**config.mk**
```make
export PLATFORM = ihp-sg13g2
export DESIGN_NAME = field_word_packer
export DESIGN_NICKNAME = d
export VERILOG_FILES = /design/src/rtl/field_sel_pkg.sv /design/src/rtl/field_word_out_reg.sv /design/src/rtl/field_word_packer.sv
export SDC_FILE = /design/constraint.sdc
export NUM_CORES = 1
export LEC_CHECK = 0
export BUFFER_PORTS_ARGS = -buffer_cell sg13g2_buf_2
export CAP_MARGIN = 15
export CELL_PAD_IN_SITES_DETAIL_PLACEMENT = 1
export CELL_PAD_IN_SITES_GLOBAL_PLACEMENT = 2
export CORE_MARGIN = 20
export CORE_UTILIZATION = 35
export CTS_BUF_LIST = sg13g2_buf_4 sg13g2_buf_8 sg13g2_buf_16
export CTS_CLUSTER_DIAMETER = 150
export CTS_CLUSTER_SIZE = 7
export DETAILED_ROUTE_END_ITERATION = 12
export PLACE_DENSITY = 0.76
export SKIP_CTS_REPAIR_TIMING = 1
export SYNTH_ARGS = -nofsm -noshare
export SYNTH_HDL_FRONTEND = slang
export SYNTH_SLANG_ARGS = --single-unit
```
**constraint.sdc**
```tcl
create_clock -name i_clk -period 1 [get_ports i_clk]
set_clock_uncertainty 0.2 [all_clocks]
set_input_delay 0.15 -clock i_clk [delete_from_list [all_inputs] [get_ports i_clk]]
set_output_delay 0.15 -clock i_clk [all_outputs]
set_load 0.1 [all_outputs]
```
**src/rtl/field_sel_pkg.sv**
```systemverilog
// Shared constants, word layout and FSM state type for the 16-bit field-select datapath.
package field_sel_pkg;

    localparam int FIELD_W    = 3;
    localparam int NUM_FIELDS = 4;
    localparam int WORD_W     = 16;
    localparam int SEL_W      = 2;
    localparam int CNT_W      = 2;
    localparam int FILL_W     = $clog2(NUM_FIELDS);

    // Word layout: select code at the bottom, fields above it, tag on top.
    localparam int SEL_LSB    = 0;
    localparam int FIELD_LSB0 = SEL_LSB + SEL_W;
    localparam int TAG_LSB    = FIELD_LSB0 + NUM_FIELDS * FIELD_W;

    typedef enum logic {
        FILL = 1'b0,
        FULL = 1'b1
    } state_e;

    function automatic int field_lsb(input int idx);
        return FIELD_LSB0 + idx * FIELD_W;
    endfunction

endpackage

```
**src/rtl/field_word_out_reg.sv**
```systemverilog
// Valid/ready output holding register: i_load captures a word, i_accept retires it.
module field_word_out_reg
    import field_sel_pkg::*;
(
    input  logic              i_clk,
    input  logic              i_rst,
    input  logic              i_load,
    input  logic [WORD_W-1:0] i_data,
    input  logic              i_accept,
    output logic [WORD_W-1:0] o_data,
    output logic              o_valid
);

    logic [WORD_W-1:0] data_q, data_d;
    logic              valid_q, valid_d;

    // NOTE: every signal written here gets a default first so no latch is inferred.
    always_comb begin
        data_d  = data_q;
        valid_d = valid_q;
        if (i_load) begin
            data_d  = i_data;
            valid_d = 1'b1;
        end else if (i_accept) begin
            valid_d = 1'b0;
        end
    end

    // NOTE: state is updated with non-blocking assignments only; next values come from always_comb.
    always_ff @(posedge i_clk) begin
        if (i_rst) begin
            data_q  <= '0;
            valid_q <= 1'b0;
        end else begin
            data_q  <= data_d;
            valid_q <= valid_d;
        end
    end

    assign o_data  = data_q;
    assign o_valid = valid_q;

endmodule

```
**src/rtl/field_word_packer.sv**
```systemverilog
// Packs four 3-bit fields into a tagged 16-bit word behind a valid/ready output register.
// Build option FIELD_WORD_PACKER_PARITY_EN puts even parity in bit 15 and counter bit 0 in bit 14.
module field_word_packer
    import field_sel_pkg::*;
#(
    parameter logic [SEL_W-1:0] SEL_START      = 2'd0,
    parameter logic [SEL_W-1:0] SEL_STEP       = 2'd1,
    parameter bit               FLUSH_KEEP_SEL = 1'b0
) (
    input  logic        i_clk,
    input  logic        i_rst,
    input  logic [2:0]  i_field,
    input  logic        i_valid,
    output logic        o_ready,
    input  logic        i_flush,
    output logic [15:0] o_data,
    output logic        o_valid,
    input  logic        i_ready,
    output logic [1:0]  o_fill
);

    state_e                                state_q, state_d;
    logic [FILL_W-1:0]                     fill_q, fill_d;
    logic [NUM_FIELDS-2:0][FIELD_W-1:0]    slot_q, slot_d;
    logic [SEL_W-1:0]                      sel_q, sel_d;
    logic [CNT_W-1:0]                      cnt_q, cnt_d;
    logic [WORD_W-1:0]                     word;
    logic                                  load;
    logic                                  accept;

    // The fourth field goes straight from i_field into the word; only three slots are stored.
    always_comb begin
        word = '0;
        word[SEL_LSB +: SEL_W] = sel_q;
        for (int i = 0; i < NUM_FIELDS - 1; i++) begin
            word[field_lsb(i) +: FIELD_W] = slot_q[i];
        end
        word[field_lsb(NUM_FIELDS - 1) +: FIELD_W] = i_field;
`ifdef FIELD_WORD_PACKER_PARITY_EN
        word[TAG_LSB]    = cnt_q[0];
        word[WORD_W - 1] = ^word[WORD_W-2:0];
`else
        word[TAG_LSB +: CNT_W] = cnt_q;
`endif
    end

    always_comb begin
        state_d = state_q;
        fill_d  = fill_q;
        slot_d  = slot_q;
        sel_d   = sel_q;
        cnt_d   = cnt_q;
        load    = 1'b0;
        accept  = 1'b0;
        case (state_q)
            FILL: begin
                if (i_flush) begin
                    fill_d = '0;
                    if (!FLUSH_KEEP_SEL) begin
                        sel_d = SEL_START;
                    end
                end else if (i_valid) begin
                    if (fill_q == FILL_W'(NUM_FIELDS - 1)) begin
                        load    = 1'b1;
                        fill_d  = '0;
                        state_d = FULL;
                    end else begin
                        for (int i = 0; i < NUM_FIELDS - 1; i++) begin
                            if (fill_q == FILL_W'(i)) begin
                                slot_d[i] = i_field;
                            end
                        end
                        fill_d = fill_q + 1'b1;
                    end
                end
            end
            FULL: begin
                if (i_ready) begin
                    accept  = 1'b1;
                    state_d = FILL;
                    sel_d   = sel_q + SEL_STEP;
                    cnt_d   = cnt_q + 1'b1;
                end
            end
            default: state_d = FILL;
        endcase
    end

    always_ff @(posedge i_clk) begin
        if (i_rst) begin
            state_q <= FILL;
            fill_q  <= '0;
            sel_q   <= SEL_START;
            cnt_q   <= '0;
        end else begin
            state_q <= state_d;
            fill_q  <= fill_d;
            sel_q   <= sel_d;
            cnt_q   <= cnt_d;
        end
    end

    // NOTE: slot storage is left out of reset; unwritten slots are never emitted.
    always_ff @(posedge i_clk) begin
        slot_q <= slot_d;
    end

    field_word_out_reg u_out_reg (
        .i_clk    (i_clk),
        .i_rst    (i_rst),
        .i_load   (load),
        .i_data   (word),
        .i_accept (accept),
        .o_data   (o_data),
        .o_valid  (o_valid)
    );

    assign o_ready = (state_q == FILL);
    assign o_fill  = fill_q;

endmodule

```
==> impl_metrics.toml, run 1 <==
[timing]
drv_fanout = 0
relSlewSlack_pct = 93.2
whs_ns = 0.0136
fmax_mhz = 928
period_share_pct = 108
period_needed_ns = 1.08
report.final.setup_viol = 27
tightest_slew_ns = 0.172
fin_ws_ns = -0.0775
rsz0062_at_grt = "yes"
finalHoldViolations = 0
maxSlewViolCount = 0

[logic_synthesis]
synth_seq_area_share_pct = 57.4
synth-xor-area-share_pct = 1.03
yosys_warnings = 1
synth_area_um2 = 2810
synth_common_cells = "nor2b_1, dfrbpq_1, mux2_1"
ys_seq_elements = 33
synth_top_area_share_pct = 57.4
yosysMostFrequentCell = "nor2b_1"
avgSynthCellArea_um2 = 20.8
synth_comb_area_leader = "simple AND/OR/NAND/NOR gates"
synth.area.mux_share_pct = 16.1
synth-main-ff-cell = "dfrbpq_1"
synth_cell_type_count = 20
synth_simple_gate_area_share_pct = 17.0
synth_compound_area_share_pct = 3.55
yosys-top-cells-area = "dfrbpq_1, mux2_1, nor2b_1, a21oi_1, buf_16"
synth_largest_area_cell = "dfrbpq_1"
syn_inst = 135

[clocking]
cts_tree = "built"
cts_sinks = 33
clkTransAtPathRegs_ns = 0.04
h-tree-depth = 3
clk_latency_ns = 0.22
clockBufferDepth = 2
cts_buffers = 9
cts_root_buf = "buf_4"

[routing]
detail_route.vias_per_cell = 4.85
num_vias = 1111
detail-route-antenna-nets = 0
wl_per_cell_um = 22.9
first_pass_iters = 4
drc = 0
drt_iter0_markers = 47
drt_wl_total_mm = 5.24

[power_and_ir_drop]
peakVddDrop_mv = 3.37
p_int_mw = 2.34
clockPowerShare_pct = 24.6
leakagePower_nw = 244
power_mw = 2.77
p_sw_share_pct = 15.6
pwr-share-seq_pct = 68.1
p_per_area_nw_per_um2 = 683
p_comb_share_pct = 7.3
switchingPower_mw = 0.434

[final_layout]
drive_gt1_share_pct = 27.1
fillers = 492
areaGrowthSynthToFinish_pct = 44.3
final_cells = 229
final_core_util_pct = 52.3
fin_nets = 232
antenna_cells = 0

[placement]
portBuffers = 27
pre_cts_ws_ns = -0.165
dpl.cell_count = 207
post-dp-hpwl_mm = 3.97
place_congestion = 0.500

[status]
status = "finished, violations left"
violations = "setup timing"

[setup_path]
crit_type = "register to register"
path_cells = "nor2_2, and4_2, buf_2, mux2_1"
end_kind = "register"
crit_required_ns = 0.91
cpPeakStageDelay_ns = 0.21
start_kind = "register"
worst-path-max-fanout = 5
worstPathArrival_ns = 0.99
cpMaxStageDelayCell = "and4_2"

[global_route]
grt_antenna_before_repair = 0
grtUsagemetal4_pct = 0
metal3_usage_pct = 6.05
grt_busiest_layer = "Metal2"
track_usage_pct = 4.50
grt_pass1_vias = 1191
grt.overflow.total = 0
grt_pass1_wl_mm = 8.16
grt_max_degree = 9
use_metal2_pct = 12.9

[job]
drv_cap = 0

[die]
design.die.area_um2 = 16800
core-area_um2 = 7760
ios = 28
rows = 23
fp.dieH_um = 130
tapCellCount = 0
start_util_pct = 36.3
dieWidth_um = 130

[hold_path]
hold_class = "primary input to register"
flip-flops by register name, indices dropped and copies added, names as in the netlist:
| signal | count |
|---|---|
| sel_q | 2 |
| u_out_reg.o_valid | 1 |
| state_q | 1 |
| slot_q | 9 |
| o_fill | 2 |
| u_out_reg.o_data | 16 |
| cnt_q | 2 |
layout make-up:
cell class                 instances  area, µm²  area share, %
inverter                           3       30.8          0.760
clock buffer                       9        131           3.22
clock inverter                     7       38.1          0.938
timing repair buffer              54        934           23.0
multi-input combinational         90       1070           26.2
tie                               33        240           5.90
sequential                        33       1620           39.9
final timing paths:
path         cells after the start               from                   end  slack [ns]
max                              4            state_q  u_out_reg.o_data[15]       -0.08
min                              4            i_ready              cnt_q[1]        0.01
max reg2reg                      4            state_q  u_out_reg.o_data[15]       -0.08
min reg2reg                      2  u_out_reg.o_valid     u_out_reg.o_valid        0.12
cell families after synthesis:
| kind of cell | after synthesis |
|---|---|
| AOI/OAI and AO/OA | 11 |
| xor gates and xnor gates | 2 |
| buffers and inverters | 11 |
| DFF | 33 |
| muxes | 25 |
| other | 1 |
| and+or+nand+nor | 52 |
routing by layer:
metal | share of wire (%) | routed length, µm
Metal4 | 0.48 | 25
Metal3 | 36 | 1890
Metal2 | 63 | 3330
Metal5 | 0 | 0
power by group through the flow:
stage	logic [mW]	clock network (mW)	registers [mW]
final	0.203	0.682	1.89
after global routing	0.220	0.763	1.89
after CTS	0.172	0.704	1.89
after detailed placement	0.170	0	1.91
after global placement	0.166	0	1.91
after floorplan	0.101	0	1.91
layout by cell type (no fill, tap or decap), drive strengths merged:
cell and n:
a21oi 7, and4 2, buf 58, dfrbpq 33
dlygate4sd3 5, inv 10, mux2 25, nand2 3
nand2b 1, nand3 3, nand4 3, nor2 4
nor2b 34, nor3 1, o21ai 4, or2 1
tiehi 33, xor2 2
stage by stage:
stage / cell area (µm²) / TNS (ns)
floorplan: 3050 / -3.60
global placement: 3480 / -2.83
detailed placement: 3480 / -3.64
CTS: 3650 / -3.02
global route: 4060 / -2.42
finish: 4060 / -1.14
critical path: cells and delay by family (launching register included):
kind          cells  cell delay [ns]
flops             1             0.20
simple gates      2             0.27
mux               1             0.17
buf+inv           1             0.13
Power figures use the tool's default switching activity.
==> inputs of run 2 (changes only) <==
--- a/config.mk
+++ b/config.mk
@@ -15,6 +15,7 @@
 export CTS_CLUSTER_DIAMETER = 150
 export CTS_CLUSTER_SIZE = 7
 export DETAILED_ROUTE_END_ITERATION = 12
+export MAX_ROUTING_LAYER = Metal4
 export PLACE_DENSITY = 0.76
 export SKIP_CTS_REPAIR_TIMING = 1
 export SYNTH_ARGS = -nofsm -noshare
==> constraint.sdc (replaced) <==
create_clock -name i_clk -period 1 [get_ports i_clk]
set_clock_uncertainty 0.2 [all_clocks]
set_input_delay 0.2 -clock i_clk [delete_from_list [all_inputs] [get_ports i_clk]]
set_output_delay 0.2 -clock i_clk [all_outputs]
set_load 0.1 [all_outputs]
==> impl_metrics.toml, run 2 (synthesis results as in run 1) <==
[status]
status = "finished, violations left"
violations = "setup timing"

[routing]
detail_route.vias_per_cell = 4.84
drc = 0
num_vias = 1103
metal4_length_um = 23
drt_wl_total_mm = 5.11
drt_iter0_markers = 29
first_pass_iters = 4
metal2_length_mm = 3.09
detail-route-antenna-nets = 0
wl_per_cell_um = 22.4
wl_metal3_mm = 2.00

[die]
rows = 23
start_util_pct = 36.3
dieWidth_um = 130
tapCellCount = 0
ios = 28
design.die.area_um2 = 16800
core-area_um2 = 7760
fp.dieH_um = 130

[setup_path]
cp-endpoint = "slot_q[1]"
path_cells = "buf_1, inv_1, and4_2, mux2_1"
cpPeakStageDelay_ns = 0.23
worst_r2r_path_depth = 4
timing.rr.end = "slot_q[1]"
start_kind = "register"
rr_startpoint = "o_fill[0]"
worstPathArrival_ns = 0.98
end_kind = "register"
r2r_slack_ns = -0.08
startpoint = "o_fill[0]"
worst-path-max-fanout = 3
cpMaxStageDelayCell = "and4_2"
crit_type = "register to register"
crit_required_ns = 0.90

[global_route]
grt_pass1_vias = 1232
grt_antenna_before_repair = 0
track_usage_pct = 5.88
grt.overflow.total = 0
grt_max_degree = 9
grt_pass1_wl_mm = 7.62

[final_layout]
areaGrowthSynthToFinish_pct = 44.4
drive_gt1_share_pct = 25.9
fin_nets = 231
layout_commonest_cell = "nor2b_1"
final_core_util_pct = 52.4
largest_reg_flops = 16
final_area_um2 = 4060
layout_common_cells = "nor2b_1, tiehi, dfrbpq_1, mux2_1, buf_8"
antenna_cells = 0

[placement]
place_congestion = 0.628
portBuffers = 27
post-dp-hpwl_mm = 3.74
pre_cts_ws_ns = -0.199
place_area_um2 = 3400

[timing]
fin_ws_ns = -0.0818
rsz0062_at_grt = "yes"
period_share_pct = 108
fmax_mhz = 924
relSlewSlack_pct = 93.6
maxSlewViolCount = 0
report.final.setup_viol = 29
period_needed_ns = 1.08
tightest_slew_ns = 0.160
drv_fanout = 0
finalHoldViolations = 0
tns_ns = -1.38

[clocking]
cts_buffers = 9
clk_latency_ns = 0.22
clockBufferDepth = 2
cts_sinks = 33
h-tree-depth = 3
cts_tree = "built"
cts_root_buf = "buf_4"
clkTransAtPathRegs_ns = 0.04

[power_and_ir_drop]
p_per_area_nw_per_um2 = 676
leakagePower_nw = 247
peakVddDrop_mv = 4.35

[job]
drv_cap = 0

[hold_path]
hold_class = "primary input to register"
run 2: cell types whose count changed in the layout (fill, tap and decap cells not counted), moves of 2 or more:
cell | before | now
buf_8 | 9 | 22
buf_16 | 5 | 3
buf_1 | 4 | 7
dlygate4sd3_1 | 5 | 3
buf_2 | 12 | 14
buf_4 | 28 | 13
run 2: worst min path at each step:
stage / from / end / cells past startpoint
4_1_cts: i_field[1] / slot_q[4] / 2
2_1_floorplan: sel_q[1] / sel_q[1] / 2
3_3_place_gp: u_out_reg.o_valid / u_out_reg.o_valid / 2
5_1_grt: i_ready / state_q / 3
6_report: i_ready / state_q / 3
3_5_place_dp: slot_q[0] / slot_q[0] / 1
run 2: metal layers:
layer / share of wire (%) / track usage (%) / vias to the layer above
Metal2: 60 / 11.4 / 469
Metal4: 0.45 / 0 / 0
Metal3: 39 / 6.18 / 2
Metal1: - / - / 632
Metal5: 0 / - / -
run 2: critical path: cells and delay by family (launching register included):
family,cells,cell delay (ns)
buffers and inverters,2,0.16
flip-flops,1,0.20
multiplexers,1,0.17
AND/OR/NAND/NOR,1,0.23
run 2: report_power, final:
part	total (mW)	internal, mW	switching, mW
clock network	0.679	0.350	0.328
logic	0.182	0.103	0.0788
registers	1.89	1.87	0.0203
run 2: area by class of cell:
cell class	instances	area [µm²]
clock inverter	7	38.1
clock buffer	9	131
timing repair buffer	53	940
multi-input combinational	90	1070
inverter	3	29.0
sequential	33	1620
tie	33	240
fill	492	3700
run 2: through the flow:
step                      hold slack (ns)  power [mW]  cells
after floorplan                    0.0908        2.01    167
after global placement             0.0885        2.06    206
after detailed placement            0.110        2.07    206
after CTS                         -0.0102        2.75    222
after global routing               0.0328        2.85    228
final                              0.0422        2.75    228
==> inputs of run 3 (changes only) <==
==> constraint.sdc (replaced) <==
create_clock -name i_clk -period 1 [get_ports i_clk]
set_clock_uncertainty 0.2 [all_clocks]
set_input_delay 0.05 -clock i_clk [delete_from_list [all_inputs] [get_ports i_clk]]
set_output_delay 0.05 -clock i_clk [all_outputs]
set_load 0.1 [all_outputs]
==> impl_metrics.toml, run 3 (synthesis results as in run 1) <==
[routing]
drt_wl_total_mm = 5.34
drc = 0
num_vias = 1155
wl_metal3_mm = 2.14
metal2_length_mm = 3.14
drt_iter0_markers = 44
metal4_length_um = 59
wl_per_cell_um = 22.7
detail_route.vias_per_cell = 4.91
first_pass_iters = 4
detail-route-antenna-nets = 0

[timing]
report.final.setup_viol = 29
tns_ns = -1.97
drv_fanout = 0
finalHoldViolations = 0
period_share_pct = 111
maxSlewViolCount = 0
relSlewSlack_pct = 91.2
fin_ws_ns = -0.106
rsz0062_at_grt = "yes"
fmax_mhz = 904
tightest_slew_ns = 0.220
period_needed_ns = 1.11

[die]
rows = 23
tapCellCount = 0
dieWidth_um = 130
fp.dieH_um = 130
design.die.area_um2 = 16800
core-area_um2 = 7760
ios = 28
start_util_pct = 36.3

[power_and_ir_drop]
power_mw = 2.77
p_per_area_nw_per_um2 = 728
leakagePower_nw = 247
peakVddDrop_mv = 3.74

[global_route]
grt_pass1_wl_mm = 8.27
track_usage_pct = 6.37
grt_max_degree = 9
grt_pass1_vias = 1277
grt.overflow.total = 0
grt_antenna_before_repair = 0

[clocking]
cts_tree = "built"
clkTransAtPathRegs_ns = 0.04
cts_root_buf = "buf_4"
h-tree-depth = 3
clockBufferDepth = 2
cts_buffers = 9
clk_latency_ns = 0.23
cts_sinks = 33

[final_layout]
antenna_cells = 0
drive_gt1_share_pct = 23.8
final_cells = 235
largest_reg_flops = 16
areaGrowthSynthToFinish_pct = 35.2
layout_commonest_cell = "nor2b_1"
final_core_util_pct = 49.0
fin_nets = 238
layout_common_cells = "nor2b_1, tiehi, dfrbpq_1, buf_2, mux2_1"

[setup_path]
crit_required_ns = 0.91
start_kind = "register"
worstPathArrival_ns = 1.01
crit_type = "register to register"
worst-path-max-fanout = 5
end_kind = "register"

[placement]
post-dp-hpwl_mm = 3.97
dpl.cell_count = 207
portBuffers = 27
place_congestion = 0.617

[status]
status = "finished, violations left"
violations = "setup timing"

[hold_path]
hold_class = "primary input to register"

[job]
drv_cap = 0
-- run 3: changes by cell type in the layout (fill, tap and decap cells not counted), sizes merged --
cell and change:
buf +2, dlygate4sd3 +5
-- run 3: path summary, 6_finish.rpt --
check	start	end	slack, ns	cells past startpoint
min	i_valid	o_fill[0]	0.006	5
min reg2reg	u_out_reg.o_valid	u_out_reg.o_valid	0.11	2
max	state_q	slot_q[2]	-0.11	5
max reg2reg	state_q	slot_q[2]	-0.11	5
-- run 3: layout make-up --
class / count / area (µm²)
clock inverter: 7 / 38.1
multi-input combinational: 90 / 1070
inverter: 3 / 16.3
timing repair buffer: 60 / 693
fill: 528 / 3960
clock buffer: 9 / 131
sequential: 33 / 1620
tie: 33 / 240
-- run 3: where the power goes --
group,internal [mW],total [mW],switching [mW]
Clock,0.350,0.692,0.341
Combinational,0.108,0.191,0.0830
Sequential,1.87,1.89,0.0210
-- run 3: per-layer routing --
metal / vias to the layer above / part of all wire, % / global-route usage, %
Metal1: 640 / - / -
Metal2: 504 / 59 / 12.7
Metal3: 11 / 40 / 6.40
Metal4: 0 / 1.1 / 0
Metal5: - / 0 / -
-- run 3: through the flow --
step | worst slack [ns] | hold slack, ns | cell area (µm²)
after floorplan | -0.195 | -0.0359 | 3050
after global placement | -0.113 | 0.0797 | 3360
after detailed placement | -0.126 | 0.0800 | 3360
after CTS | -0.212 | -0.161 | 3530
after global routing | -0.144 | 0.0143 | 3800
final | -0.106 | 0.00580 | 3800
-- run 3: critical path, stage by stage (launching register included) --
cell and delay, ns:
dfrbpq_2 0.19, nor2_2 0.06, buf_2 0.09, buf_8 0.07
and4_2 0.20, mux2_1 0.18
